**config.mk**
```make
export PLATFORM = asap7
export DESIGN_NAME = divider_reconstructor
export DESIGN_NICKNAME = d
export VERILOG_FILES = /design/src/rtl/divider_reconstructor_pkg.sv /design/src/rtl/divider_reconstructor.sv
export SDC_FILE = /design/constraint.sdc
export NUM_CORES = 1
export LEC_CHECK = 0
export ABC_CLOCK_PERIOD_IN_PS = 517
export BUFFER_PORTS_ARGS = -buffer_cell BUFx4_ASAP7_75t_R
export CAP_MARGIN = 20
export CORE_ASPECT_RATIO = 0.9
export CORE_MARGIN = 1
export CORE_UTILIZATION = 61
export CORNER = BC
export CTS_CLUSTER_SIZE = 25
export DETAILED_ROUTE_END_ITERATION = 8
export MAX_ROUTING_LAYER = M5
export PLACE_DENSITY_LB_ADDON = 0.15
export SLEW_MARGIN = 20
export SYNTH_ARGS = -nofsm -noshare
export SYNTH_HDL_FRONTEND = slang
export SYNTH_SLANG_ARGS = --single-unit
```
**constraint.sdc**
```tcl
# times in ps, capacitances in fF
create_clock -name clk -period 517 [get_ports clk]
set_clock_uncertainty 5 [all_clocks]
set_input_delay 25.85 -clock clk [delete_from_list [all_inputs] [get_ports clk]]
set_output_delay 25.85 -clock clk [all_outputs]
set_load 2 [all_outputs]
```
**src/rtl/divider_reconstructor_pkg.sv**
```systemverilog
// Shared definitions for the divider reconstructor: FSM state encoding.
// Imported by the reconstructor top; kept tiny so the divider side can reuse it.
// No logic lives here.
package divider_reconstructor_pkg;

  // Three-phase control: wait for operands, iterate, present result.
  typedef enum logic [1:0] {
    ST_IDLE = 2'd0,
    ST_RUN  = 2'd1,
    ST_DONE = 2'd2
  } state_e;

endpackage : divider_reconstructor_pkg

```
**src/rtl/divider_reconstructor.sv**
```systemverilog
// Purpose: rebuild the dividend P = Q*B + R by shift-add, one multiplier bit per clock.
// Latency: out_valid rises exactly QW clock edges after the accept edge, independent of operand values.
// Backpressure: operands accepted only in IDLE; the result is held in DONE until out_ready, then IDLE next cycle.
module divider_reconstructor
  import divider_reconstructor_pkg::*;
#(
  parameter int QW = 2,
  parameter int BW = 2
) (
  input  logic               clk,
  input  logic               rst_n,
  input  logic               in_valid,
  output logic               in_ready,
  input  logic [QW-1:0]      q_in,
  input  logic [BW-1:0]      b_in,
  input  logic [BW-1:0]      r_in,
  output logic               out_valid,
  input  logic               out_ready,
  output logic [QW+BW-1:0]   p_out,
  output logic               rem_err
);

  localparam int PW = QW + BW;
  localparam int CW = $clog2(QW + 1);
  localparam logic [CW-1:0] CNT_LAST = CW'(QW - 1);

  state_e          state_q, state_d;
  logic [PW-1:0]   acc_q, acc_d;
  logic [PW-1:0]   mcand_q, mcand_d;
  logic [QW-1:0]   mplier_q, mplier_d;
  logic [CW-1:0]   cnt_q, cnt_d;
  logic            rem_err_q, rem_err_d;
  logic [PW-1:0]   p_q, p_d;

  logic            accept;
  logic            run_last;
  logic [PW-1:0]   acc_step;

  assign accept   = (state_q == ST_IDLE) && in_valid;
  assign run_last = (state_q == ST_RUN) && (cnt_q == CNT_LAST);
  // Conditional add of the current multiplicand; wraps at PW bits, which the operand ranges never exceed.
  assign acc_step = mplier_q[0] ? (acc_q + mcand_q) : acc_q;

  // State register.
  always_ff @(posedge clk or negedge rst_n) begin
    if (!rst_n) begin
      state_q <= ST_IDLE;
    end else begin
      state_q <= state_d;
    end
  end

  // Next-state logic: fixed QW iterations in RUN, no early exit.
  always_comb begin
    state_d = state_q;
    case (state_q)
      ST_IDLE: if (in_valid)  state_d = ST_RUN;
      ST_RUN:  if (run_last)  state_d = ST_DONE;
      ST_DONE: if (out_ready) state_d = ST_IDLE;
      default:                state_d = ST_IDLE;
    endcase
  end

  // Handshake outputs decoded purely from state, so re-accept waits one cycle after the output handshake.
  always_comb begin
    in_ready  = (state_q == ST_IDLE);
    out_valid = (state_q == ST_DONE);
  end

  // Datapath next values: load on accept, shift-add during RUN, capture result on entry to DONE.
  always_comb begin
    acc_d     = acc_q;
    mcand_d   = mcand_q;
    mplier_d  = mplier_q;
    cnt_d     = cnt_q;
    rem_err_d = rem_err_q;
    p_d       = p_q;
    if (accept) begin
      acc_d     = {{QW{1'b0}}, r_in};
      mcand_d   = {{QW{1'b0}}, b_in};
      mplier_d  = q_in;
      cnt_d     = '0;
      rem_err_d = (r_in >= b_in);
    end else if (state_q == ST_RUN) begin
      acc_d    = acc_step;
      mcand_d  = mcand_q << 1;
      mplier_d = mplier_q >> 1;
      cnt_d    = cnt_q + CW'(1);
      if (run_last) begin
        p_d = acc_step;
      end
    end
  end

  // Datapath registers; all clear on reset so an aborted run leaves nothing behind.
  always_ff @(posedge clk or negedge rst_n) begin
    if (!rst_n) begin
      acc_q     <= '0;
      mcand_q   <= '0;
      mplier_q  <= '0;
      cnt_q     <= '0;
      rem_err_q <= 1'b0;
      p_q       <= '0;
    end else begin
      acc_q     <= acc_d;
      mcand_q   <= mcand_d;
      mplier_q  <= mplier_d;
      cnt_q     <= cnt_d;
      rem_err_q <= rem_err_d;
      p_q       <= p_d;
    end
  end

  assign p_out   = p_q;
  assign rem_err = rem_err_q;

endmodule : divider_reconstructor
```
Word-level counts from Yosys, hierarchy flattened
Index checks and enable logic that the tools add are counted.

cells by class
  multipliers = 0
  div/mod/pow operators = 0
  equality and inequality tests = 6
  shift-type cells = 0
  magnitude comparators = 1
  bitwise operators = 1
  multiplexer cells = 13
  $add $sub $neg = 2
  reductions and logical operators = 6

operators with widths
  operator                                               number
  2-to-1 mux 4 bit                                       5
  2-to-1 mux 2 bit                                       7
  one-hot mux 2 bit (3 select lines)                     1
  AND reduction 3 bit                                    2
  adder 4 bit                                            1
  equality test 2 x 1 -> 1 bit, second input constant    2
  inequality test 2 bit, second input constant           2
  adder 2 x 1 -> 2 bit, second input constant            1
  equality test 2 bit, second input constant             1
  >= comparator 2 bit                                    1
  logical AND 1 bit                                      2
  logical NOT 2 bit                                      1
  inequality test 2 x 1 -> 1 bit, second input constant  1
  nonzero test 2 bit                                     1
  NOT 1 bit                                              1

word-level totals
  input port bits = 10
  bits in read-only memories = 0
  RAM bits = 0
  bits in latches = 0
  register bits after elaboration = 19
  word-level logic and storage cells = 36
  memories kept = 0

Depth between registers and ports, before layout
Gate-level depths: netlist of run 1.

  word-level depth = 4
  depth in mapped cells = 9
  depth with buffers taken out = 8

Worst setup path before layout of run 1
OpenSTA, ideal clock, no wires.

  path type = reg-to-reg
  from = reg mcand_q[0]
  to = reg p_q[2] (netlist: p_out[2])
  period minus slack after synthesis = 198.2 ps
  required time = 497.2 ps
  stages on the path, launching flop included = 10
  setup slack = 318.8 ps
  arrival time = 178.5 ps
  path through = DFFASRHQNx1 > BUFx6f > NOR2x1 > INVx1 > FAx1 > XNOR2x2 > NAND2x1 > XNOR2x2 > NOR2x1 > AO21x1

between the ends
  longest elaborated chain between the ends = 2

ends and longest elaborated chain
  what                    RTL line                      text
  from (decl)             divider_reconstructor.sv:29   logic [PW-1:0] mcand_q, mcand_d;
  from (signal assigned)  divider_reconstructor.sv:106  mcand_q <= mcand_d;
  adder 4 bit             divider_reconstructor.sv:42   assign acc_step = mplier_q[0] ? (acc_q + mcand_q) : acc_q;
  2-to-1 mux 4 bit        divider_reconstructor.sv:42
  to (signal assigned)    divider_reconstructor.sv:110  p_q <= p_d;
  to (decl)               divider_reconstructor.sv:33   logic [PW-1:0] p_q, p_d;

No other way between the ends.
A chain may end at the register's enable or synchronous reset.

Final worst setup path of run 1
Same ends and word-level chain as after synthesis.

==> results of run 1 <==
[worst register-to-register path, stage by stage (launching register included)]
cell and delay, ps:
DFFASRHQNx1 66, NOR2x1 16, INVx1 11, FAx1 18, XNOR2x2 29, NAND2x1 13
XNOR2x2 28, NOR2x1 7, AO21x1 13
[cell usage after synthesis]
master	number	share of area, %
BUFx2	2	0.88
MAJx2	1	0.80
OR5x1	3	2.1
OR2x2	1	0.53
OA21x2	7	4.3
AND5x2	1	1.8
XOR2x1	1	1.1
BUFx3	2	1.1
OR4x1	1	0.62
AND2x2	5	2.7
OAI21x1	4	2.8
INVx1	16	4.2
OA31x2	1	1.3
BUFx6f	2	1.8
OR3x1	6	3.2
AO222x2	1	1.1
NOR2x1	9	4.8
TIEHIx1	1	0.27
AND3x1	1	0.53
OAI22x1	1	0.88
AO221x1	3	2.7
NAND3x1	1	0.97
NAND2x1	10	5.3
DFFASRHQNx1	19	44
AOI21x1	1	0.71
AO21x1	8	4.2
NOR3x1	1	0.97
XNOR2x2	3	2.9
BUFx4f	1	0.71
FAx1	1	1.2
[area by class of cell]
class	instances	area [um2]	area share (%)
Tie cell	19	0.8311	4.235
Tap cell	34	0.9914	5.052
Multi-Input combinational cell	71	7.829	39.90
Sequential cell	19	7.203	36.70
Timing Repair Buffer	18	1.779	9.064
Inverter	16	0.6998	3.566
Clock buffer	4	0.2916	1.486
[cells by family (layout without fill, tap and decap cells)]
| kind of cell | Yosys count | count (layout) |
|---|---|---|
| other cells | 1 | 19 |
| buf+inv | 23 | 38 |
| compound gates | 26 | 26 |
| simple gates | 39 | 39 |
| xor+xnor | 4 | 4 |
| flops | 19 | 19 |
| fa+ha+maj | 2 | 2 |
[layer usage]
metal | up-vias | GRT usage, %
M1 | 422 | -
M2 | 614 | 16.00
M3 | 68 | 13.53
M4 | 12 | 1.493
M5 | 0 | 2.579
M6 | 0 | -
M7 | - | -
[state kept, by name (all words and copies together) (netlist names)]
signal / flops
acc_q: 4
rem_err: 1
state_q: 2
mcand_q: 4
cnt_q: 2
mplier_q: 2
p_out: 4
[worst max path at each step]
stage          depth (start not counted)                   end  slack, ps                    from
2_1_floorplan                          9  p_out[2]$_DFFE_PN0P_        319  mcand_q[0]$_DFFE_PN0P_
4_1_cts                                8  p_out[2]$_DFFE_PN0P_        298  mcand_q[0]$_DFFE_PN0P_
5_1_grt                                8  p_out[2]$_DFFE_PN0P_        292  mcand_q[0]$_DFFE_PN0P_
6_report                               8  p_out[2]$_DFFE_PN0P_        299  mcand_q[0]$_DFFE_PN0P_
3_3_place_gp                           8  p_out[2]$_DFFE_PN0P_        305  mcand_q[0]$_DFFE_PN0P_
3_5_place_dp                           8  p_out[2]$_DFFE_PN0P_        303  mcand_q[0]$_DFFE_PN0P_
[metrics by stage]
stage / area (um2) / worst slack, ps / total power, mW
after global routing: 19.62 / 292.2 / 0.3564
after global placement: 19.19 / 305.4 / 0.3148
final: 19.62 / 298.8 / 0.3441
after floorplan: 17.29 / 318.8 / 0.2953
after CTS: 19.55 / 297.9 / 0.3445
after detailed placement: 19.19 / 302.8 / 0.3174
[timing repair]
| action | in CTS | in global routing |
|---|---|---|
| gates resized for setup | 0 | 0 |
| endpoints found under the hold margin | 19 | 4 |
| hold buffers | 1 | 1 |
[power by group]
group	switching (mW)	leakage [nW]	internal (mW)	total (mW)
logic	0.0912	6.60	0.0982	0.189
clock network	0.0172	0.174	0.0104	0.0276
registers	0.0367	2.14	0.0905	0.127
total	0.145	8.92	0.199	0.344
==> summary.txt, run 1 <==
STA
  – Fin. Hold Viols: 0
  – RSZ-0062 raised after global routing: false
  – Period utilisation layout: between 40% and 50%
  – Final setup violation count: 0
  – Slew Viols, Final: 0
  – Tmin final: ~220 ps
  – Fmax: between 4 and 5 GHz
  – Slew @ Worst Pin: approximately 77 ps
  – Slew HR: around 76%
  – Final Hold Slack: 2.663 ps
  – Sum Neg Setup Slack: 0 ps

Worst setup path
  – Reg2reg end: p_out[2]$_DFFE_PN0P_
  – Critical setup path kind: flip-flop to flip-flop
  – CP top delay family: flip-flops
  – Setup crit end kind: flip-flop
  – CP Max Fanout: 7
  – Bufs and invs on worst path: 1
  – Critical path arrival: 235 ps
  – Critical Path Max Stage Delay: between 60 and 70 ps
  – CP Data Required Time: 534 ps
  – FF-to-FF path depth: 8
  – Worst-path cell chain: NOR2x1 > INVx1 > FAx1 > XNOR2x2 > NAND2x1 > XNOR2x2 > NOR2x1 > AO21x1
  – Reg2reg start: mcand_q[0]$_DFFE_PN0P_
  – Worst path slowest cell: DFFASRHQNx1
  – Worst setup SP type: flip-flop
  – R2R Setup Slk: 299 ps

Placement
  – Gpl congestion: around 0.56
  – PortBufs: 16
  – DP Wirelength: 206.4 um
  – Placed instance count: around 180

Die
  – DIE WIDTH: about 7.5 um
  – Die footprint: between 50 and 60 um2
  – Placeable Area: around 25 um2
  – Io pins: 17
  – Row Count: 17
  – Die Height: ~6.9 um
  – Starting Density: 65.93%

Clock tree
  – Root Buffer: BUFx2
  – Clk slew on worst S/H paths: roughly 23 ps
  – CTS buffer count: 3
  – Skew-Pair Late Insertion Delay: 34 ps
  – Post-CTS setup repair buffer count: 0
  – TritonCTS clock tree: built
  – Clk buf depth: 2
  – CTS HTree Levels: 1
  – CTS sink count: 19

Route
  – Final WL: ~270 um
  – M2 WL: 104 um
  – Max layer used: M5
  – M3 WL: 132 um
  – Number of vias per cell: roughly 6.2
  – DR vias: roughly 1100
  – DRT iter0 DRCs: 29
  – Antenna viol nets, final: 0
  – Routed len/inst: 1.475 um
  – DRT Pass-1 Iters: 4
  – Remaining DRCs: 0
  – Routed wl M4: roughly 21 um

Layout
  – Layout fillers: approximately 130
  – Cell Count, Final, Fillers Out: ~180
  – # nets final: 159
  – P&R area growth vs syn: 18.90%
  – ANT cells: 0
  – Most frequent cells in the layout: 19 x DFFASRHQNx1, 19 x TIEHIx1, 16 x INVx1, 16 x BUFx4, 10 x NAND2x1
  – Ratio of cells with drive above 1 in the final layout: between 20% and 30%
  – Core Util, Final: around four fifths

Flow run
  – Max-Cap Viols: 0

Yosys
  – Compound-Gate Fraction of Synth Area: 18.02%
  – Synth cell types: 30
  – Synth Area per Inst: 0.1448 um2
  – Synth Cell Area: 16.51 um2
  – Seq/Total Area, Yosys: 43.64%
  – Largest family of logic cells by synthesized area: simple AND/OR/NAND/NOR gates
  – Mapped Cells: ~110
  – Adder-cell area share of the yosys netlist: under 10%
  – Synth Register Bits: 19
  – Post-synthesis simple-gate area fraction: 23.41%
  – YS warnings: 1
  – XOR/XNOR Fraction of Synth Area: 3.975%

Power
  – Leakage power total: ~8.9 nW
  – Power Density: between 15000 and 20000 nW/um2
  – Peak VDD IR: 0.006712 V

Hold path
  – Hold Path Stages: 2
  – Hold Crit Class: primary input to flip-flop
  – Worst Hold Launch: q_in[1]
  – Hold EP: mplier_q[1]$_DFFE_PN0P_

Global routing
  – Largest net degree at the start of global routing: 20
  – Tot GR Track Use: approximately 9%
  – First-pass GRT wire length: between 400 and 500 um
  – Vias in the first global route: between 1000 and 1500
  – Grt ovf: 0

Outcome
  – Status: completed
Power figures use the tool's default switching activity.
==> run 2: changes to the inputs <==
--- a/config.mk
+++ b/config.mk
@@ -5,12 +5,12 @@
 export SDC_FILE = /design/constraint.sdc
 export NUM_CORES = 1
 export LEC_CHECK = 0
-export ABC_CLOCK_PERIOD_IN_PS = 517
+export ABC_CLOCK_PERIOD_IN_PS = 193
 export BUFFER_PORTS_ARGS = -buffer_cell BUFx4_ASAP7_75t_R
 export CAP_MARGIN = 20
 export CORE_ASPECT_RATIO = 0.9
 export CORE_MARGIN = 1
-export CORE_UTILIZATION = 61
+export CORE_UTILIZATION = 51
 export CORNER = BC
 export CTS_CLUSTER_SIZE = 25
 export DETAILED_ROUTE_END_ITERATION = 8
==> constraint.sdc (replaced) <==
# times in ps, capacitances in fF
create_clock -name clk -period 193 [get_ports clk]
set_clock_uncertainty 5 [all_clocks]
set_input_delay 9.65 -clock clk [delete_from_list [all_inputs] [get_ports clk]]
set_output_delay 9.65 -clock clk [all_outputs]
set_load 2 [all_outputs]
==> run 2 against run 1 <==
Net effect: cell count increased by 15%; global-route usage fell by 0.35 points; sequential power grew 150%; critical path type unchanged; combinational power increased to 3.3 times the previous value; routed wire length increased by 7.5%; register-to-register slack got worse by 300 ps; critical endpoint unchanged.
==> summary.txt, run 2 (synthesis gave the netlist of run 1 again) <==
Global routing
  – Grt ovf: 0 (unchanged)
  – M3 Use GR: 14.10% (+0.57 points)
  – Largest net degree at the start of global routing: 20 (unchanged)
  – First-pass GRT wire length: 496 um (+5.8%)
  – M2 Usage GRT: 13.44% (-2.6 points)
  – Tot GR Track Use: 8.595% (-0.35 points)
  – GR Util M4: 1.571% (+0.079 points)
  – Busiest grt layer: M3
  – Vias in the first global route: 1197 (+14%)

Power
  – Peak VDD IR: 0.008818 V (+31%)
  – Sw frac: 40.51% (-1.6 points)
  – Internal Pwr Total: 603.6 uW (+200%)
  – Power share of the combinational group: 62.1% (+7.1 points)
  – Leakage power total: 10.89 nW (+22%)
  – Sequential Power Share: 30.8% (-6.2 points)
  – Clock share of power: 7.1% (-0.9 points)
  – Power Density: 46360 nW/um2 (+160%)
  – Switch Pwr: 411.1 uW (+180%)

Die
  – Starting Density: 54.16% (-12 points)
  – Die Height: 7.396 um (+6.7%)
  – DIE WIDTH: 7.996 um (+6.9%)
  – Placeable Area: 30.47 um2 (+22%)
  – Io pins: 17 (unchanged)
  – Die footprint: 59.14 um2 (+14%)
  – Row Count: 19 (+2)

Route
  – Final WL: 287 um (+7.5%)
  – Routed len/inst: 1.373 um (-6.9%)
  – Routed wl M4: 18 um (-14%)
  – M3 WL: 143 um (+8.3%)
  – M2 WL: 110 um (+5.8%)
  – Remaining DRCs: 0 (unchanged)
  – DR vias: 1168 (+4.7%)
  – Number of vias per cell: 5.589 (-9.4%)
  – DRT iter0 DRCs: 8 (-72%)
  – DRT Pass-1 Iters: 2 (-2)
  – Antenna viol nets, final: 0 (unchanged)

Placement
  – Post-Place Worst Slack: 1.632 ps (-301.2 ps)
  – DP Wirelength: 216.6 um (+4.9%)
  – PortBufs: 16 (unchanged)
  – Gpl congestion: 0.5578 (+0.31%)

Layout
  – ANT cells: 0 (unchanged)
  – Core Util, Final: 71.82% (-6.6 points)
  – Ratio of cells with drive above 1 in the final layout: 40.35% (+12 points)
  – Layout fillers: 153 (+21%)
  – FF/Latch Area: 7.203 um2 (unchanged)
  – Multi-input gate area: 7.946 um2 (+1.5%)
  – # nets final: 183 (+15%)
  – P&R area growth vs syn: 32.59%
  – Most frequent cells in the layout: 19 x DFFASRHQNx1, 19 x TIEHIx1, 16 x BUFx2, 16 x BUFx4, 15 x INVx1

Clock tree
  – Clk buf depth: 2 (unchanged)
  – Root Buffer: BUFx2
  – CTS buffer count: 3 (unchanged)
  – CTS sink count: 19 (unchanged)
  – Skew-Pair Late Insertion Delay: 33 ps (about the same)
  – CTS HTree Levels: 1 (unchanged)
  – Clk slew on worst S/H paths: 23 ps (about the same)
  – TritonCTS clock tree: built

Worst setup path
  – Setup crit end kind: flip-flop
  – CP Max Fanout: 2 (-5)
  – Worst setup SP type: flip-flop
  – Critical path arrival: 209 ps (-27 ps)
  – Critical setup path kind: flip-flop to flip-flop
  – CP Data Required Time: 209 ps (-325 ps)

Hold path
  – Hold Crit Class: primary input to flip-flop

STA
  – RSZ-0062 raised after global routing: true
  – Tmin final: 192.6 ps (-25.61 ps)
  – Final setup violation count: 0 (unchanged)
  – Fin. Hold Viols: 0 (unchanged)
  – Fmax: 5.193 GHz (+13%)
  – Setup WS post-layout: 0.4339 ps (-298.4 ps)
  – Slew Viols, Final: 0 (unchanged)
  – Slew @ Worst Pin: 67.12 ps (-9.560 ps)
  – Slew HR: 79.02% (+3.0 points)
  – Period utilisation layout: 99.78% (+58 points)

Outcome
  – Status: completed

Flow run
  – Max-Cap Viols: 0 (unchanged)
==> run 2: power by group through the flow <==
| stage | registers (mW) | logic [mW] | clock network [mW] |
|---|---|---|---|
| 3_5_place_dp | 0.318 | 0.596 | 0 |
| 3_3_place_gp | 0.316 | 0.591 | 0 |
| 6_report | 0.312 | 0.630 | 0.0722 |
| 2_1_floorplan | 0.310 | 0.490 | 0 |
| 5_1_grt | 0.318 | 0.655 | 0.0767 |
| 4_1_cts | 0.313 | 0.631 | 0.0738 |
==> run 2: worst max-delay path: stages, from the launching register on <==
cell	delay, ps
DFFASRHQNx1	52
NOR2x2	11
INVx2	7
FAx1	17
XNOR2x2	30
NAND2x2	10
XNOR2x2	26
NOR2x1	7
AO21x1	13
==> run 2: what timing repair did <==
action | CTS | global route
gates resized for setup | 0 | 0
pin swaps | 2 | 0
setup buffers | 4 | 0
hold buffers | 12 | 0
endpoints found under the setup margin | 2 | 4
endpoints found under the hold margin | 26 | 0
==> run 2: final cells by class <==
class                   count  share of cell area, %
repair buffers             42                  17.32
multi-input cells          71                  36.31
inverters                  16                  3.264
clock buffers               4                  1.332
well taps                  38                  5.063
tie cells                  19                  3.797
flip-flops and latches     19                  32.91
==> run 2: final timing paths <==
kind,cells past startpoint,end,startpoint,slack (ps)
setup / recovery,8,p_out[2]$_DFFE_PN0P_,mcand_q[0]$_DFFE_PN0P_,0.4
hold / removal,3,mplier_q[0]$_DFFE_PN0P_,q_in[0],2
setup reg to reg,8,p_out[2]$_DFFE_PN0P_,mcand_q[0]$_DFFE_PN0P_,0.4
hold reg to reg,1,cnt_q[0]$_DFFE_PN0P_,cnt_q[0]$_DFFE_PN0P_,40
max in group asynchronous,3,p_out[2]$_DFFE_PN0P_,rst_n,166
min in group asynchronous,3,state_q[0]$_DFFE_PN0P_,rst_n,4
==> run 2: per-layer routing <==
layer  up-vias  share of wire [%]
M7           -                  0
M6           0                  0
M5           0                4.5
M4          11                6.3
M3          49                 50
M2         639                 38
M1         469                  -
==> run 2: through the flow <==
step	hold slack [ps]	setup TNS (ps)	total power, mW	std cells	area [um2]
floorplan	-12.25	-2.516	0.7997	132	17.42
global placement	13.99	0	0.9072	189	20.31
detailed placement	14.17	0	0.9141	189	20.31
CTS	1.242	0	1.018	209	21.88
global route	1.145	-6.758	1.050	209	21.88
finish	2.188	0	1.015	209	21.88
==> run 3: changes to the inputs <==
--- a/config.mk
+++ b/config.mk
@@ -5,6 +5,7 @@
 export SDC_FILE = /design/constraint.sdc
 export NUM_CORES = 1
 export LEC_CHECK = 0
+export ABC_AREA = 1
 export ABC_CLOCK_PERIOD_IN_PS = 193
 export BUFFER_PORTS_ARGS = -buffer_cell BUFx4_ASAP7_75t_R
 export CAP_MARGIN = 20
==> run 3 against run 2 <==
Net effect: non-clock buffer count decreased by 14; largest cell class is now flip-flops and latches; critical path depth decreased by 1; register-to-register slack improved by 9 ps; cell count decreased by 7.7%.
==> summary.txt, run 3 <==
Clock tree
  – CTS HTree Levels: 1 (unchanged)
  – Skew-Pair Late Insertion Delay: 34 ps (about the same)
  – Root Buffer: BUFx2
  – CTS buffer count: 3 (unchanged)
  – CTS sink count: 19 (unchanged)
  – Resize count post-CTS: 0 (unchanged)
  – Clk slew on worst S/H paths: 24 ps (about the same)
  – TritonCTS clock tree: built
  – Clk buf depth: 2 (unchanged)

Route
  – M3 WL: 130 um (-9.1%)
  – DRT iter0 DRCs: 50 (+42)
  – Routed len/inst: 1.342 um (-2.3%)
  – DRT Pass-1 Iters: 2 (unchanged)
  – Remaining DRCs: 0 (unchanged)
  – DR vias: 1072 (-8.2%)
  – Routed wl M4: 20 um (+11%)
  – M2 WL: 95 um (-14%)
  – Final WL: 259 um (-9.8%)
  – Antenna viol nets, final: 0 (unchanged)
  – Number of vias per cell: 5.554 (-0.61%)

Global routing
  – Grt ovf: 0 (unchanged)
  – Vias in the first global route: 1085 (-9.4%)
  – First-pass GRT wire length: 452 um (-8.9%)
  – Tot GR Track Use: 8.371% (-0.22 points)
  – Largest net degree at the start of global routing: 20 (unchanged)

Yosys
  – Main synth FF type: DFFASRHQNx1
  – Synth Register Bits: 19 (unchanged)
  – Synth cell types: 26 (-13%)
  – Synth Area per Inst: 0.1458 um2 (+0.71%)
  – Ys async rst share: 100.0% (unchanged)
  – Mapped Cells: 106 (-7.0%)
  – Synth area leaders: DFFASRHQNx1 47%, NOR2x1 7.4%, INVx1 5.7%
  – YS warnings: 1 (unchanged)
  – Seq/Total Area, Yosys: 46.60% (+3.0 points)
  – Synth Cell Area: 15.46 um2 (-6.4%)
  – Cell taking the most area after synthesis: DFFASRHQNx1
  – Post-synth top area share: 46.60% (+3.0 points)
  – Post-synth top cells: 20 x INVx1, 19 x DFFASRHQNx1, 13 x NOR2x1
  – Most numerous cell in the Yosys netlist: INVx1

Die
  – Io pins: 17 (unchanged)
  – Die Height: 7.222 um (-2.4%)
  – Row Count: 19 (unchanged)
  – Starting Density: 52.63% (-1.5 points)
  – DIE WIDTH: 7.802 um (-2.4%)
  – Placeable Area: 29.36 um2 (-3.6%)
  – Die footprint: 56.35 um2 (-4.7%)

STA
  – Final Hold Slack: 1.369 ps (-0.8192 ps)
  – RSZ-0062 raised after global routing: false
  – Sum Neg Setup Slack: 0 ps (unchanged)
  – Fin. Hold Viols: 0 (unchanged)
  – Slew @ Worst Pin: 61.65 ps (-5.474 ps)
  – Setup WS post-layout: 9.047 ps (+8.613 ps)
  – Tmin final: 184.0 ps (-8.613 ps)
  – Slew HR: 80.73% (+1.7 points)
  – Final setup violation count: 0 (unchanged)
  – Fmax: 5.436 GHz (+4.7%)
  – Slew Viols, Final: 0 (unchanged)
  – Period utilisation layout: 95.31% (-4.5 points)

Layout
  – P&R area growth vs syn: 29.53%
  – Ratio of cells with drive above 1 in the final layout: 32.90% (-7.4 points)
  – Most frequent cells in the layout: 20 x INVx1, 19 x DFFASRHQNx1, 19 x TIEHIx1
  – Commonest non-fill, non-tap cell in the layout: INVx1
  – # nets final: 167 (-8.7%)
  – Cell Count, Final, Fillers Out: 193 (-7.7%)
  – ANT cells: 0 (unchanged)
  – Core Util, Final: 68.17% (-3.6 points)

Placement
  – PortBufs: 16 (unchanged)
  – Placed instance count: 178 (-5.8%)
  – Gpl congestion: 0.5180 (-7.1%)
  – DP Wirelength: 201.7 um (-6.9%)
  – Post-Place Worst Slack: 12.15 ps (+10.52 ps)

Worst setup path
  – Worst setup SP type: flip-flop
  – CP top delay family: flip-flops
  – Setup crit end kind: flip-flop
  – Critical path arrival: 200 ps (-9 ps)
  – Critical Path Max Stage Delay: 52 ps (about the same)
  – CP Max Fanout: 3 (+1)
  – Critical path depth: 7 (-1)
  – Worst-path cell chain: NOR2x1 > INVx1 > FAx1 > AO21x1 > AO21x1 > XOR2x2 > OAI22x1
  – Bufs and invs on worst path: 1 (unchanged)
  – R2R Setup Slk: 9 ps (+9 ps)
  – CP Data Required Time: 209 ps (about the same)
  – Critical setup path kind: flip-flop to flip-flop
  – FF-to-FF path depth: 7 (-1)
  – Worst path slowest cell: DFFASRHQNx1
  – Most frequent CP cell: AO21x1

Outcome
  – Status: completed

Power
  – Power Density: 45120 nW/um2 (-2.7%)
  – Leakage power total: 9.293 nW (-15%)
  – Peak VDD IR: 0.01899 V (+120%)

Flow run
  – Max-Cap Viols: 0 (unchanged)

Hold path
  – Hold Crit Class: primary input to asynchronous set/reset pin
## run 3: cell families (layout without fill, tap and decap cells)
logic type      count (synthesis)  after routing  synth area share, %
compound gates                 24             24                17.74
xor+xnor                        4              4                4.151
fa+ha+maj                       2              2                2.170
buf+inv                        26             57                9.811
simple gates                   30             30                19.25
other cells                     1             19               0.2830
flops                          19             19                46.60
## run 3: area by class of cell
class / count / area, um2
clock buffer: 4 / 0.2916
tap: 38 / 1.108
timing repair buffer: 28 / 2.522
sequential: 19 / 7.203
inverter: 25 / 1.371
multi-input combinational: 60 / 6.692
tie: 19 / 0.8311
fill: 164 / 9.346
## run 3: what timing repair did
item,CTS,global route
endpoints found under the hold margin,26,0
setup buffers,0,0
hold buffers,11,0
## run 3: worst reg2reg max path: stages, from the launching register on
cell and delay (ps):
DFFASRHQNx1 52, NOR2x1 16, INVx1 12, FAx1 18, AO21x1 20, AO21x1 17, XOR2x2 22, OAI22x1 9
## run 3: report_power, final
part / internal, mW / switching, mW
Clock: 0.0277 / 0.0453
Sequential: 0.237 / 0.0771
Combinational: 0.248 / 0.269
## run 3: final timing paths
kind                                             start                endpoint
worst min register to register  mcand_q[3]$_DFFE_PN0P_  mcand_q[3]$_DFFE_PN0P_
min in group clk                             out_ready  state_q[1]$_DFFE_PN0P_
worst min-delay path                             rst_n    cnt_q[1]$_DFFE_PN0P_
worst max register to register  mcand_q[0]$_DFFE_PN0P_    acc_q[2]$_DFFE_PN0P_
max in group asynchronous                        rst_n  mcand_q[0]$_DFFE_PN0P_
worst max-delay path            mcand_q[0]$_DFFE_PN0P_    acc_q[2]$_DFFE_PN0P_
## run 3: metrics by stage
step	area [um2]	total power [mW]
floorplan	16.24	0.7303
global placement	18.92	0.8153
detailed placement	18.92	0.8226
CTS	20.02	0.9059
global route	20.02	0.9360
finish	20.02	0.9032
## run 3: per-layer routing
layer	GRT usage (%)	part of all wire, %	vias to the layer above
M1	-	-	414
M2	13.63	37	577
M3	13.60	50	63
M4	1.589	7.7	18
M5	2.435	5.0	0
M6	-	0	0
M7	-	0	-
